===== config.mk =====
export PLATFORM = asap7
export DESIGN_NAME = crc_frame_seq_flat
export DESIGN_NICKNAME = d
export VERILOG_FILES = /design/src/rtl/crc_frame_seq_pkg.sv /design/src/rtl/crc_frame_seq_if.sv /design/src/rtl/crc_frame_seq_piso.sv /design/src/rtl/crc_frame_seq.sv /design/src/flat_wrapper.sv
export SDC_FILE = /design/constraint.sdc
export NUM_CORES = 1
export LEC_CHECK = 0
export ABC_AREA = 1
export BUFFER_PORTS_ARGS = -buffer_cell BUFx2_ASAP7_75t_R
export CORE_MARGIN = 1.5
export CORE_UTILIZATION = 45
export CORNER = TC
export CTS_BUF_LIST = BUFx2_ASAP7_75t_R BUFx4_ASAP7_75t_R BUFx8_ASAP7_75t_R
export CTS_CLUSTER_DIAMETER = 8
export CTS_CLUSTER_SIZE = 12
export DETAILED_ROUTE_END_ITERATION = 10
export PLACE_DENSITY = 0.67
export SLEW_MARGIN = 10
export SYNTH_ARGS = -nofsm -noshare
export SYNTH_HDL_FRONTEND = slang
export SYNTH_SLANG_ARGS = --single-unit

===== constraint.sdc =====
# times in ps, capacitances in fF
create_clock -name clk -period 490 [get_ports clk]
set_input_delay 24.5 -clock clk [delete_from_list [all_inputs] [get_ports clk]]
set_output_delay 24.5 -clock clk [all_outputs]
set_load 5 [all_outputs]

===== src/rtl/crc_frame_seq_pkg.sv =====
// Shared types and sizing helpers for the CRC frame sequencer.
// Defining CRC_AUGMENT_EN appends CRC_W zero flush bits after the payload.
package crc_seq_pkg;

  localparam int DATA_W_DEF = 48;
  localparam int CRC_W_DEF  = 16;

`ifdef CRC_AUGMENT_EN
  localparam bit AUGMENT = 1'b1;
`else
  localparam bit AUGMENT = 1'b0;
`endif

  typedef enum logic [2:0] {IDLE, CLR, SHIFT, WAIT, OUT} state_t;

  // Number of serial beats driven into the engine per frame.
  function automatic int nshift_f(input int data_w, input int crc_w);
    return data_w + (AUGMENT ? crc_w : 0);
  endfunction

  function automatic int cnt_w_f(input int data_w, input int crc_w);
    return $clog2(data_w + crc_w + 1);
  endfunction

endpackage


===== src/rtl/crc_frame_seq_if.sv =====
// Payload-in / frame-out valid-ready handshakes of the CRC frame sequencer.
interface crc_frame_seq_if #(
  parameter int DATA_W = 48,
  parameter int CRC_W  = 16
);
  logic                    in_valid;
  logic                    in_ready;
  logic [DATA_W-1:0]       in_data;
  logic                    out_valid;
  logic                    out_ready;
  logic [DATA_W+CRC_W-1:0] out_frame;

  modport master (output in_valid, in_data, out_ready,
                  input  in_ready, out_valid, out_frame);
  modport slave  (input  in_valid, in_data, out_ready,
                  output in_ready, out_valid, out_frame);
endinterface


===== src/rtl/crc_frame_seq_piso.sv =====
// Loadable MSB-first left-shift register with beat counter and last-beat flag.
module crc_seq_piso #(
  parameter int WIDTH = 48,
  parameter int CW    = 7
) (
  input  logic             clk,
  input  logic             rst_n,
  input  logic             load,
  input  logic             shift,
  input  logic             clear,
  input  logic [WIDTH-1:0] load_data,
  output logic             msb,
  output logic [CW-1:0]    cnt,
  output logic             last
);

  logic [WIDTH-1:0] sr;

  // NOTE: non-blocking assignments so every register samples pre-edge values.
  always_ff @(posedge clk or negedge rst_n) begin
    if (!rst_n) begin
      sr  <= '0;
      cnt <= '0;
    end else if (load) begin
      sr  <= load_data;
      cnt <= '0;
    end else if (shift) begin
      sr  <= {sr[WIDTH-2:0], 1'b0};
      cnt <= cnt + CW'(1);
    end else if (clear) begin
      cnt <= '0;
    end
  end

  assign msb  = sr[WIDTH-1];
  assign last = (cnt == CW'(WIDTH));

endmodule


===== src/rtl/crc_frame_seq.sv =====
// CRC transmit-path sequencer: serialises a payload into the CRC engine and
// emits {payload, crc}. CRC_AUGMENT_EN adds CRC_W zero flush beats.
module crc_frame_seq
  import crc_seq_pkg::*;
#(
  parameter int DATA_W  = DATA_W_DEF,
  parameter int CRC_W   = CRC_W_DEF,
  parameter int CRC_LAT = 1
) (
  input  logic                               clk,
  input  logic                               rst_n,
  crc_frame_seq_if.slave                     bus,
  output logic                               crc_clr,
  output logic                               crc_en,
  output logic                               crc_bit,
  input  logic [CRC_W-1:0]                   crc_val,
  output logic                               busy,
  output logic [cnt_w_f(DATA_W, CRC_W)-1:0]  bit_cnt
);

  localparam int NSHIFT = nshift_f(DATA_W, CRC_W);
  localparam int CW     = cnt_w_f(DATA_W, CRC_W);
  localparam int WW     = $clog2(CRC_LAT + 1);

  state_t            state, next_state;
  logic [DATA_W-1:0] payload;
  logic [WW-1:0]     wait_cnt;
  logic [NSHIFT-1:0] sr_load;
  logic              sr_msb, sr_last;
  logic              accept, handshake, wait_done;

  assign accept       = bus.in_valid && (state == IDLE);
  assign handshake    = bus.out_ready && (state == OUT);
  assign wait_done    = (state == WAIT) && (wait_cnt == WW'(1));
  assign bus.in_ready = (state == IDLE);
  assign busy         = (state != IDLE);

  // Payload sits in the MSBs; any flush beats below it shift out as zeros.
  always_comb begin
    sr_load = '0;
    sr_load[NSHIFT-1 -: DATA_W] = bus.in_data;
  end

  crc_seq_piso #(.WIDTH(NSHIFT), .CW(CW)) u_piso (
    .clk       (clk),
    .rst_n     (rst_n),
    .load      (accept),
    .shift     (next_state == SHIFT),
    .clear     (handshake),
    .load_data (sr_load),
    .msb       (sr_msb),
    .cnt       (bit_cnt),
    .last      (sr_last)
  );

  // NOTE: next_state gets its default first so no path can infer a latch.
  always_comb begin
    next_state = state;
    unique case (state)
      IDLE:    if (bus.in_valid)  next_state = CLR;
      CLR:                        next_state = SHIFT;
      SHIFT:   if (sr_last)       next_state = WAIT;
      WAIT:    if (wait_done)     next_state = OUT;
      OUT:     if (bus.out_ready) next_state = IDLE;
      default:                    next_state = IDLE;
    endcase
  end

  // Engine and frame outputs are registered from next_state so they align with the state.
  always_ff @(posedge clk or negedge rst_n) begin
    if (!rst_n) begin
      state         <= IDLE;
      crc_clr       <= 1'b0;
      crc_en        <= 1'b0;
      crc_bit       <= 1'b0;
      bus.out_valid <= 1'b0;
      bus.out_frame <= '0;
      payload       <= '0;
      wait_cnt      <= '0;
    end else begin
      state         <= next_state;
      crc_clr       <= (next_state == CLR);
      crc_en        <= (next_state == SHIFT);
      crc_bit       <= (next_state == SHIFT) && sr_msb;
      bus.out_valid <= (next_state == OUT);
      if (accept)
        payload <= bus.in_data;
      if (state == SHIFT && sr_last)
        wait_cnt <= WW'(CRC_LAT);
      else if (state == WAIT)
        wait_cnt <= wait_cnt - WW'(1);
      if (wait_done)
        bus.out_frame <= {payload, crc_val};
    end
  end

endmodule


===== src/flat_wrapper.sv =====
// flat-port wrapper written by rule: the top's interface ports become plain ports
module crc_frame_seq_flat import crc_seq_pkg::*;
#(
  parameter int DATA_W  = DATA_W_DEF,
  parameter int CRC_W   = CRC_W_DEF,
  parameter int CRC_LAT = 1
)
  (clk, rst_n, crc_clr, crc_en, crc_bit, crc_val, busy, bit_cnt, bus_in_valid, bus_in_data, bus_out_ready, bus_in_ready, bus_out_valid, bus_out_frame);
  crc_frame_seq_if #(.DATA_W(DATA_W), .CRC_W(CRC_W)) bus_i ();
  input  logic clk;
  input  logic rst_n;
  output logic crc_clr;
  output logic crc_en;
  output logic crc_bit;
  input  logic [CRC_W-1:0] crc_val;
  output logic busy;
  output logic [cnt_w_f(DATA_W, CRC_W)-1:0] bit_cnt;
  input wire logic [$bits(bus_i.in_valid)-1:0] bus_in_valid;
  input wire logic [$bits(bus_i.in_data)-1:0] bus_in_data;
  input wire logic [$bits(bus_i.out_ready)-1:0] bus_out_ready;
  output wire logic [$bits(bus_i.in_ready)-1:0] bus_in_ready;
  output wire logic [$bits(bus_i.out_valid)-1:0] bus_out_valid;
  output wire logic [$bits(bus_i.out_frame)-1:0] bus_out_frame;
  assign bus_i.in_valid = bus_in_valid;
  assign bus_i.in_data = bus_in_data;
  assign bus_i.out_ready = bus_out_ready;
  assign bus_in_ready = bus_i.in_ready;
  assign bus_out_valid = bus_i.out_valid;
  assign bus_out_frame = bus_i.out_frame;
  crc_frame_seq #(.DATA_W(DATA_W), .CRC_W(CRC_W), .CRC_LAT(CRC_LAT)) u_core (.clk(clk), .rst_n(rst_n), .bus(bus_i), .crc_clr(crc_clr), .crc_en(crc_en), .crc_bit(crc_bit), .crc_val(crc_val), .busy(busy), .bit_cnt(bit_cnt));
endmodule

-- After elaboration in Yosys (flattened, before gate mapping)
Cells that the tools add are included.
Widths: inputs -> output; s select.
- $add $sub $neg: 2
- equality and inequality tests: 8
- muxes and demuxes: 12
- reductions and logical operators: 10
- operators with widths (cell ; number):
    $mux 48 ; 2
    $mux 7 ; 3
    $pmux 3 s5 ; 1
    $mux 3 ; 4
    $eq 3x2->1 const B ; 3
    $add 7x1->7 const B ; 1
    $eq 7x6->1 const B ; 1
    $eq 3x1->1 const B ; 2
    $eq 3x3->1 const B ; 2
    $reduce_bool 3->1 ; 2
    $logic_and 1x1->1 ; 5
    $reduce_bool 2->1 ; 2
    $logic_not 3->1 ; 1
    $mux 1 ; 2
    $sub 1x1->1 const B ; 1
- bits in registers: 175
- bits of input ports: 68
- word-level logic and storage cells: 42

-- Longest topological paths before layout
Gate-level depths: netlist of the first run.
- depth after elaboration: 7
- gate-level depth with buffers: 11
- gate-level depth less buffers: 8

-- Cells and area by module
A second synthesis of the first run with hierarchy kept.
- cells, all modules: 722
- area total of the unflattened synthesis: 116.946 sq um
- modules (own cells, without submodules) (module ; times used ; cells an instance ; area an instance (sq um) ; seq. area each (sq um)):
    crc_frame_seq ; 1 ; 463 ; 76.589 ; 45.111
    crc_seq_piso ; 1 ; 259 ; 40.357 ; 20.849

-- Worst setup path before layout of the first run
No wires, ideal clock.
- path type: register to register
- from: register, netlist name u_core.bus.out_valid
- to: register u_core.u_piso.cnt[0]
- setup time: 27.4 ps
- arrival time: 280.3 ps
- data required time: 462.6 ps
- setup slack: 182.3 ps
- stages on the path, launching flop included: 11
- path buffers: 4
- clock period less this slack: 307.7 ps
- cell sequence: DFFASRHQNx1 -> BUFx6f -> INVx2 -> OR3x1 -> BUFx3 -> NOR2x2 -> BUFx6f -> BUFx6f -> AOI21x1 -> AOI21x1 -> AOI21x1
- RTL lines (what ; RTL line ; RTL):
    end signal, assigned ; crc_frame_seq_piso.sv:29 ; cnt <= cnt + CW'(1);
    end, declared ; crc_frame_seq_piso.sv:13 ; output logic [CW-1:0] cnt,

==> out/results.ini, run 1 <==
[clock_network]
htreeDepth=4
cts-root-buf=BUFx4
postCtsSetupBuffers=0
clock_latency_ps=81
cts.sinks=174
cts_tree=done
clk_pin_slew_ps=20
clk_path_buf_depth=2
cts_buffers=17
ctsResizeCount=0

[timing]
finalCritPeriodShare=0.783
drv_slew=0
min_period_ps=384
tightest_slew_ps=277
hold_viol=0
fin_tns_setup_ps=0
fmax_ghz=2.61
setup_violations=0
rsz0062_at_grt=no
fin_worst_skew_ps=5.55
hold_ws_ps=2.88
timing.slew.headroom=0.134

[layout]
final_util=0.602
layout_common_cells=332 x BUFx2, 174 x DFFASRHQNx1, 174 x TIEHIx1
drive_above_1_share=0.374
diodes=0
area_delta_synth_final_pct=30.8
layoutNonFillerInstCount=1395
layout_commonest_cell=BUFx2
nNetsFinal=1333
fillers=1355

[logic_synthesis]
netlist_area_um2=119
synth_top_flop_cell=DFFASRHQNx1
netlist-cell-type-count=23
synthArstFlopShare=1.00
yosysSeqAreaShare=0.555
avgSynthCellArea_um2=0.153
synthCells=778
ys_ff_latch=174
synth_warnings=1

[route]
vias=8239
antenna_left=0
viasPerCell=5.91
firstDrtPassIters=4
wl_per_cell_um=1.60
drt_wl_total_um=2230
drc=0
drt_iter0_drc=117

[run_status]
status=finished clean

[floorplanning]
placeableCoreArea_um2=258
fp.dieW_um=19.2
dieArea_um2=370
die_h_um=19.2
num_io_pins=145
rows=59
start_util=0.460

[worst_setup_path]
cp.required_ps=561
crit_type=flop to flop
critPathLaunchType=flop
end_kind=flop
reg2regPathDepth=7
crit_fanout=56
r2r-end=u_core.u_piso.sr[26]
regToRegSetupSlack_ps=106
cp_data_arrival_time_ps=454
r2r-start=u_core.bus.out_valid

[placement]
hpwlAfterDp_um=1420
gp_congestion=0.553
io_buffer_count=144
dp.cells=1176

[pwr]
power_uw=2180
p_per_area_nw_per_um2=14100
irDropWorstVdd_mv=7.32
p_leak_uw=0.104

[run]
max-cap-violations=0

[min_path]
min-delay-start=bus_in_data[14]
hold_end=u_core.payload[14]
hold_class=input port to flop
hold_depth=5

[global_route]
overflow=0
grt_pass1_vias=7722
grt_first_pass_wirelength_um=3660
grt_max_degree=130
track_usage=0.0741

-- cell type report --
class / instances / area [µm²] / share of cell area
Sequential cell: 174 / 66.0 / 0.425
Multi-Input combinational cell: 425 / 42.8 / 0.276
Timing Repair Buffer: 339 / 25.3 / 0.163
Tie cell: 174 / 7.61 / 0.0490
Inverter: 134 / 5.89 / 0.0379
Tap cell: 118 / 3.44 / 0.0222
Clock buffer: 19 / 3.15 / 0.0203
Clock inverter: 12 / 1.09 / 0.00704
-- timing repair --
action,CTS,global route
hold buffers,161,27
setup endpoints to repair,0,0
hold endpoints to repair,160,27
-- state kept, by name, indices dropped and copies added (netlist names) --
register and count:
u_core.crc_clr 1, u_core.u_piso.sr 48, u_core.crc_bit 1, u_core.bus.out_valid 1, u_core.state 2, u_core.crc_en 1
u_core.u_piso.cnt 7, u_core.wait_cnt 1, u_core.bus.out_frame 64, u_core.payload 48
-- how the worst max path moves through the flow --
stage	from	end	slack, ps	cells past startpoint
detailed placement	u_core.bus.out_valid	u_core.u_piso.sr[23]	148	7
floorplan	u_core.bus.out_valid	u_core.u_piso.cnt[0]	182	10
finish	u_core.bus.out_valid	u_core.u_piso.sr[26]	106	7
global placement	u_core.state[0]	u_core.u_piso.sr[23]	152	8
global route	u_core.bus.out_valid	u_core.u_piso.sr[26]	109	7
CTS	u_core.bus.out_valid	u_core.u_piso.sr[27]	143	7
-- Yosys cell counts, types with 5 or more instances --
cell,instances,area [µm²]
AO21x1,21,1.84
AOI21x1,5,0.583
BUFx2,22,1.60
BUFx3,13,1.14
BUFx6f,8,1.17
DFFASRHQNx1,174,66.0
INVx1,132,5.77
NAND2x1,155,13.6
NAND3x1,7,1.12
NOR2x1,26,2.27
OA21x2,94,9.59
OAI21x1,100,11.7
-- logic make-up (layout without fill, tap and decap cells) --
kind of cell / count (synthesis) / after routing / synth area share
other cells: 1 / 174 / 0.000368
buf+inv: 178 / 504 / 0.0835
xor+xnor: 4 / 4 / 0.00540
simple gates: 200 / 200 / 0.155
flops: 174 / 174 / 0.555
compound gates: 221 / 221 / 0.200
-- worst max-delay path, stage by stage (launching register included) --
cell and delay, ps:
DFFASRHQNx1 86, NAND2x1 37, NOR2x1 28, NOR2x2 37, AOI21x1 33, BUFx6f 42, NAND2x1 41, OAI21x1 16
-- metal layers --
metal / global-route usage / vias to the layer above / wire [µm]
M1: - / 3200 / -
M2: 0.176 / 4594 / 906
M3: 0.144 / 357 / 1070
M4: 0.0252 / 88 / 178
M5: 0.0195 / 0 / 75
M6: 0 / 0 / 0
M7: 0 / - / 0
-- through the flow --
step | instance area (µm²) | setup WS (ps)
2_1_floorplan | 126 | 182
3_3_place_gp | 137 | 152
3_5_place_dp | 137 | 148
4_1_cts | 153 | 143
5_1_grt | 155 | 109
6_report | 155 | 106
-- power breakdown --
group / internal (µW) / switching, µW
registers: 687 / 125
logic: 428 / 651
clock network: 135 / 159
total: 1250 / 935
Note: power is estimated with default switching activity, not from simulation.
==> run 2, diff against run 1 <==
- clock period: 490 -> 370 ps (I/O delays scaled with it)
==> run 2 against run 1 <==
Global-route usage grew 0.060 points; clock power grew 38%; final area grew 2.0%; first-iteration DRC count grew 8.5%; die area is the same; non-clock buffer count grew 16; combinational power grew 36%; critical path depth is the same; critical endpoint is now u_core.u_piso.sr[19]; largest power group unchanged.
==> out/results.ini, run 2 (synthesized netlist as in run 1, its figures left out) <==
[worst_setup_path]
crit_cells=7  ; unchanged
r2r-end=u_core.u_piso.sr[19]  ; was u_core.u_piso.sr[26]
cp.required_ps=423  ; was 561 ps
crit_type=flop to flop  ; unchanged
path_cells=INVx1 -> OR3x1 -> NOR2x2 -> BUFx24 -> NAND2x1 -> OA21x2 -> OAI21x1  ; was NAND2x1 -> NOR2x1 -> NOR2x2 -> AOI21x1 -> BUFx6f -> NAND2x1 -> OAI21x1
regToRegSetupSlack_ps=13  ; was 106 ps
r2r-start=u_core.state[1]  ; was u_core.bus.out_valid
path_delay_family=simple AND/OR/NAND/NOR gates  ; unchanged
crit_path_start=u_core.state[1]  ; was u_core.bus.out_valid
end_kind=flop  ; unchanged
path_buf_inv=2  ; was 1
critPathCapture=u_core.u_piso.sr[19]  ; was u_core.u_piso.sr[26]
reg2regPathDepth=7  ; unchanged
crit_fanout=80  ; was 56
critPathLaunchType=flop  ; unchanged
slowest_delay_ps=69  ; was 86 ps
cp_data_arrival_time_ps=410  ; was 454 ps
slowest_stage=DFFASRHQNx1  ; unchanged

[pwr]
power_uw=2950  ; was 2180 µW
p_leak_uw=0.111  ; was 0.104 µW
p_per_area_nw_per_um2=18600  ; was 14100 nW/µm²
irDropWorstVdd_mv=8.75  ; was 7.32 mV

[timing]
timing.slew.headroom=0.231  ; was 0.134
drv_slew=0  ; unchanged
fin_worst_skew_ps=5.89  ; was 5.55 ps
min_period_ps=357  ; was 384 ps
hold_viol=0  ; unchanged
fmax_ghz=2.80  ; was 2.61 GHz
setup_violations=0  ; unchanged
hold_ws_ps=8.19  ; was 2.88 ps
fin_tns_setup_ps=0  ; unchanged
tightest_slew_ps=246  ; was 277 ps
rsz0062_at_grt=yes  ; was no
finalCritPeriodShare=0.964  ; was 0.783

[route]
drc=0  ; unchanged
drt_wl_total_um=2230  ; unchanged
wl_m3_um=1090  ; was 1070 µm
m4WireLength_um=188  ; was 178 µm
wl_per_cell_um=1.58  ; was 1.60 µm
drt_iter0_drc=127  ; was 117
wl_m2_um=878  ; was 906 µm
antenna_left=0  ; unchanged
viasPerCell=5.80  ; was 5.91
vias=8193  ; was 8239
firstDrtPassIters=3  ; was 4

[clock_network]
cts-root-buf=BUFx4  ; unchanged
clk_path_buf_depth=2  ; unchanged
cts_buffers=17  ; unchanged
htreeDepth=4  ; unchanged
cts.sinks=174  ; unchanged
clock_latency_ps=81  ; about the same
clk_pin_slew_ps=20  ; about the same
cts_tree=done  ; unchanged

[layout]
final_util=0.614  ; was 0.602
fin_area_um2=158  ; was 155 µm²
largestRegisters=u_core.bus.out_frame: 64 flops, u_core.payload: 48 flops, u_core.u_piso.sr: 48 flops  ; unchanged
area_delta_synth_final_pct=33.4  ; was 30.8%
largest_reg_flops=64  ; unchanged
layout_commonest_cell=BUFx2  ; unchanged
top_register=u_core.bus.out_frame  ; unchanged
diodes=0  ; unchanged
layout_common_cells=342 x BUFx2, 174 x DFFASRHQNx1, 174 x TIEHIx1  ; was 332 x BUFx2, 174 x DFFASRHQNx1, 174 x TIEHIx1
nNetsFinal=1349  ; was 1333
drive_above_1_share=0.383  ; was 0.374

[run]
max-cap-violations=0  ; unchanged

[run_status]
status=finished clean  ; unchanged

[min_path]
hold_class=input port to flop  ; unchanged

[floorplanning]
die_h_um=19.2  ; unchanged
start_util=0.460  ; unchanged
num_io_pins=145  ; unchanged
fp.dieW_um=19.2  ; unchanged
placeableCoreArea_um2=258  ; unchanged
rows=59  ; unchanged
dieArea_um2=370  ; unchanged

[placement]
post_dp_cell_area_um2=138  ; was 137 µm²
io_buffer_count=144  ; unchanged
hpwlAfterDp_um=1450  ; was 1420 µm
gp_congestion=0.537  ; was 0.553

[global_route]
track_usage=0.0747  ; was 0.0741
grt_first_pass_wirelength_um=3710  ; was 3660 µm
overflow=0  ; unchanged
grt_max_degree=130  ; unchanged
grt_pass1_vias=7907  ; was 7722

run 2: cell types whose count changed in the layout (fill, tap and decap cells not counted), sizes merged:
cell / previous run / this run
BUF: 358 / 374
CKINVDC: 0 / 3
INV: 146 / 144
run 2: what timing repair did:
action / 4_1_cts / 5_1_grt
resized for setup: 0 / 1
hold endpoints to repair: 168 / 0
setup endpoints to repair: 0 / 53
hold buffers: 198 / 0
setup buffers: 0 / 3
run 2: report_power, final:
part | total (µW) | switching, µW | leakage [µW] | internal [µW]
logic | 1470 | 870 | 0.0758 | 600
clock network | 406 | 222 | 0.00585 | 183
registers | 1070 | 163 | 0.0296 | 909
run 2: tightest hold or removal path: stages:
cell and delay (ps):
BUFx2 15, BUFx2 17, BUFx2 17, AO21x1 19, BUFx2 17
run 2: per-stage QoR:
stage	instances	setup WS, ps
5_1_grt	1412	-5.33
4_1_cts	1408	45.7
3_5_place_dp	1178	44.3
2_1_floorplan	951	62.3
3_3_place_gp	1178	48.0
6_report	1412	13.1
run 2: worst min path at each step:
stage                     start                       end  slack [ps]  depth (start not counted)
floorplan                 rst_n   u_core.bus.out_frame[0]          -3                          0
finish              crc_val[15]  u_core.bus.out_frame[15]           8                          5
CTS                 crc_val[13]  u_core.bus.out_frame[13]           6                          5
global placement          rst_n  u_core.bus.out_frame[40]          43                          1
global route        crc_val[15]  u_core.bus.out_frame[15]           5                          5
detailed placement        rst_n  u_core.bus.out_frame[40]          43                          1
run 2: metal layers:
layer / global-route usage / up-vias / part of all wire
M1: - / 3233 / -
M2: 0.175 / 4516 / 0.39
M3: 0.148 / 361 / 0.49
M4: 0.0232 / 83 / 0.084
M5: 0.0214 / 0 / 0.033
M6: 0 / 0 / 0
M7: 0 / - / 0
run 2: area by class of cell:
| type | instances | area (µm²) |
|---|---|---|
| Tie cell | 174 | 7.61 |
| Inverter | 134 | 5.89 |
| Sequential cell | 174 | 66.0 |
| Clock inverter | 13 | 1.95 |
| Tap cell | 118 | 3.44 |
| Timing Repair Buffer | 355 | 27.6 |
| Fill cell | 1403 | 99.6 |
| Multi-Input combinational cell | 425 | 42.9 |
| Clock buffer | 19 | 3.15 |
==> run 3, diff against run 2 <==
- BUFFER_PORTS_ARGS: -buffer_cell BUFx2_ASAP7_75t_R -> default
- DONT_BUFFER_PORTS: default -> 1
- PLACE_DENSITY: 0.67 -> default
==> run 3 against run 2 <==
Sequential power barely moved; worst hold slack worse by 2.8 ps; core utilization down 2.2 points; die area did not move; critical path depth decreased by 1; highest routed layer unchanged.
==> out/results.ini, run 3 (synthesized netlist as in run 1, its figures left out) <==
[global_route]
grt_first_pass_wirelength_um=3490  ; was 3710 µm
overflow=0  ; unchanged
grt_pass1_vias=7236  ; was 7907
grt_max_degree=139  ; was 130
track_usage=0.0705  ; was 0.0747

[layout]
largest_reg_flops=64  ; unchanged
nNetsFinal=1271  ; was 1349
drive_above_1_share=0.342  ; was 0.383
fin_area_um2=153  ; was 158 µm²
final_util=0.592  ; was 0.614
layout_common_cells=268 x BUFx2, 174 x DFFASRHQNx1, 174 x TIEHIx1  ; was 342 x BUFx2, 174 x DFFASRHQNx1, 174 x TIEHIx1
diodes=0  ; unchanged
layout_commonest_cell=BUFx2  ; unchanged
area_delta_synth_final_pct=28.6  ; was 33.4%
largestRegisters=u_core.bus.out_frame: 64 flops, u_core.payload: 48 flops, u_core.u_piso.sr: 48 flops  ; unchanged
fillers=1370  ; was 1403
top_register=u_core.bus.out_frame  ; unchanged

[pwr]
irDropWorstVdd_mv=11.3  ; was 8.75 mV
switchingPower_uw=1240  ; was 1260 µW
clkPwrFrac=0.137  ; was 0.138
seq_power_share=0.369  ; was 0.364
p_leak_uw=0.105  ; was 0.111 µW
sw_frac_of_total=0.424  ; was 0.426
p_comb_frac=0.494  ; was 0.499
p_per_area_nw_per_um2=19100  ; was 18600 nW/µm²
p_int_uw=1680  ; was 1690 µW

[floorplanning]
rows=59  ; unchanged
fp.dieW_um=19.2  ; unchanged
placeableCoreArea_um2=258  ; unchanged
dieArea_um2=370  ; unchanged
num_io_pins=145  ; unchanged
start_util=0.460  ; unchanged
die_h_um=19.2  ; unchanged

[worst_setup_path]
end_kind=flop  ; unchanged
crit_type=flop to flop  ; unchanged
critPathLaunchType=flop  ; unchanged
slowest_delay_ps=79  ; was 69 ps
path_cells=INVx1 -> OR3x1 -> NOR2x2 -> BUFx24 -> AOI21x1 -> AND3x1  ; was INVx1 -> OR3x1 -> NOR2x2 -> BUFx24 -> NAND2x1 -> OA21x2 -> OAI21x1
path_buf_inv=2  ; unchanged
crit_fanout=112  ; was 80
cp.required_ps=429  ; was 423 ps
slowest_stage=DFFASRHQNx1  ; unchanged
cp_data_arrival_time_ps=403  ; was 410 ps
path_delay_family=simple AND/OR/NAND/NOR gates  ; unchanged

[route]
wl_m2_um=909  ; was 878 µm
drt_iter0_drc=167  ; was 127
wl_per_cell_um=1.64  ; was 1.58 µm
highest_layer=M5  ; unchanged
drc=0  ; unchanged
m4WireLength_um=183  ; was 188 µm
vias=7987  ; was 8193
drt_wl_total_um=2190  ; was 2230 µm
viasPerCell=5.99  ; was 5.80
antenna_left=0  ; unchanged
wl_m3_um=1010  ; was 1090 µm
firstDrtPassIters=4  ; was 3

[timing]
tightest_slew_ps=163  ; was 246 ps
min_period_ps=344  ; was 357 ps
fin_tns_setup_ps=0  ; unchanged
drv_slew=0  ; unchanged
setup_violations=0  ; unchanged
fmax_ghz=2.90  ; was 2.80 GHz
rsz0062_at_grt=no  ; was yes
hold_viol=0  ; unchanged
timing.slew.headroom=0.491  ; was 0.231
fin_worst_skew_ps=6.30  ; was 5.89 ps
hold_ws_ps=5.38  ; was 8.19 ps
finalCritPeriodShare=0.931  ; was 0.964

[clock_network]
clk_path_buf_depth=2  ; unchanged
cts.sinks=174  ; unchanged
htreeDepth=4  ; unchanged
cts_buffers=17  ; unchanged
cts-root-buf=BUFx4  ; unchanged
clock_latency_ps=81  ; about the same
clk_pin_slew_ps=19  ; was 20 ps
cts_tree=done  ; unchanged

[run]
max-cap-violations=0  ; unchanged

[placement]
gp_congestion=0.522  ; was 0.537
io_buffer_count=0  ; was 144
hpwlAfterDp_um=1320  ; was 1450 µm
post_dp_cell_area_um2=128  ; was 138 µm²

[run_status]
status=finished clean  ; unchanged

[min_path]
hold_class=input port to asynchronous set/reset pin  ; was input port to flop

-- run 3: what timing repair did --
item | CTS | global route
hold endpoints to repair | 294 | 58
endpoints found under the setup margin | 0 | 0
setup buffers | 0 | 0
hold buffers | 214 | 53
-- run 3: power groups by stage --
stage               Clock (µW)  Sequential, µW  Combinational [µW]
CTS                        408            1080                1430
global route               424            1090                1510
detailed placement           0            1090                1250
finish                     400            1070                1440
global placement             0            1090                1240
floorplan                    0            1060                1190
-- run 3: worst reg2reg max path, delay by kind of cell, from the launching register on --
family                 cells  stage delay, ps
AND/OR/NAND/NOR            3              89
flip-flops                 1              79
AO/OA/AOI/OAI              1              96
buffers and inverters      2              61
-- run 3: cell type report --
| cell class | instances | area [µm²] | share of cell area |
|---|---|---|---|
| multi-input cells | 425 | 42.8 | 0.281 |
| clock inverters | 11 | 1.24 | 0.00812 |
| clock buffers | 21 | 3.40 | 0.0222 |
| tie cells | 174 | 7.61 | 0.0498 |
| well taps | 118 | 3.44 | 0.0225 |
| flip-flops and latches | 174 | 66.0 | 0.432 |
| repair buffers | 277 | 22.3 | 0.146 |
| inverters | 134 | 5.89 | 0.0386 |
-- run 3: path summary, 6_finish.rpt --
check / start / slack, ps / to / cells past startpoint
setup / recovery: u_core.state[0] / 26 / u_core.crc_bit / 6
hold / removal: rst_n / 5 / u_core.u_piso.sr[27] / 5
setup reg to reg: u_core.state[0] / 26 / u_core.crc_bit / 6
hold reg to reg: u_core.u_piso.sr[47] / 64 / u_core.crc_bit / 2
max in group asynchronous: rst_n / 233 / u_core.u_piso.sr[1] / 6
min in group clk: crc_val[12] / 8 / u_core.bus.out_frame[12] / 5
-- run 3: per-layer routing --
layer	track usage	vias to the layer above
M1	-	3077
M2	0.173	4457
M5	0.0215	0
M4	0.0224	85
M3	0.132	368
M6	0	0
M7	0	-
-- run 3: metrics by stage --
step	worst slack, ps	std cells	total power, µW
CTS	46.7	1279	2920
detailed placement	50.6	1033	2340
finish	25.6	1334	2910
global placement	53.1	1033	2330
floorplan	62.3	951	2260
global route	22.9	1334	3030
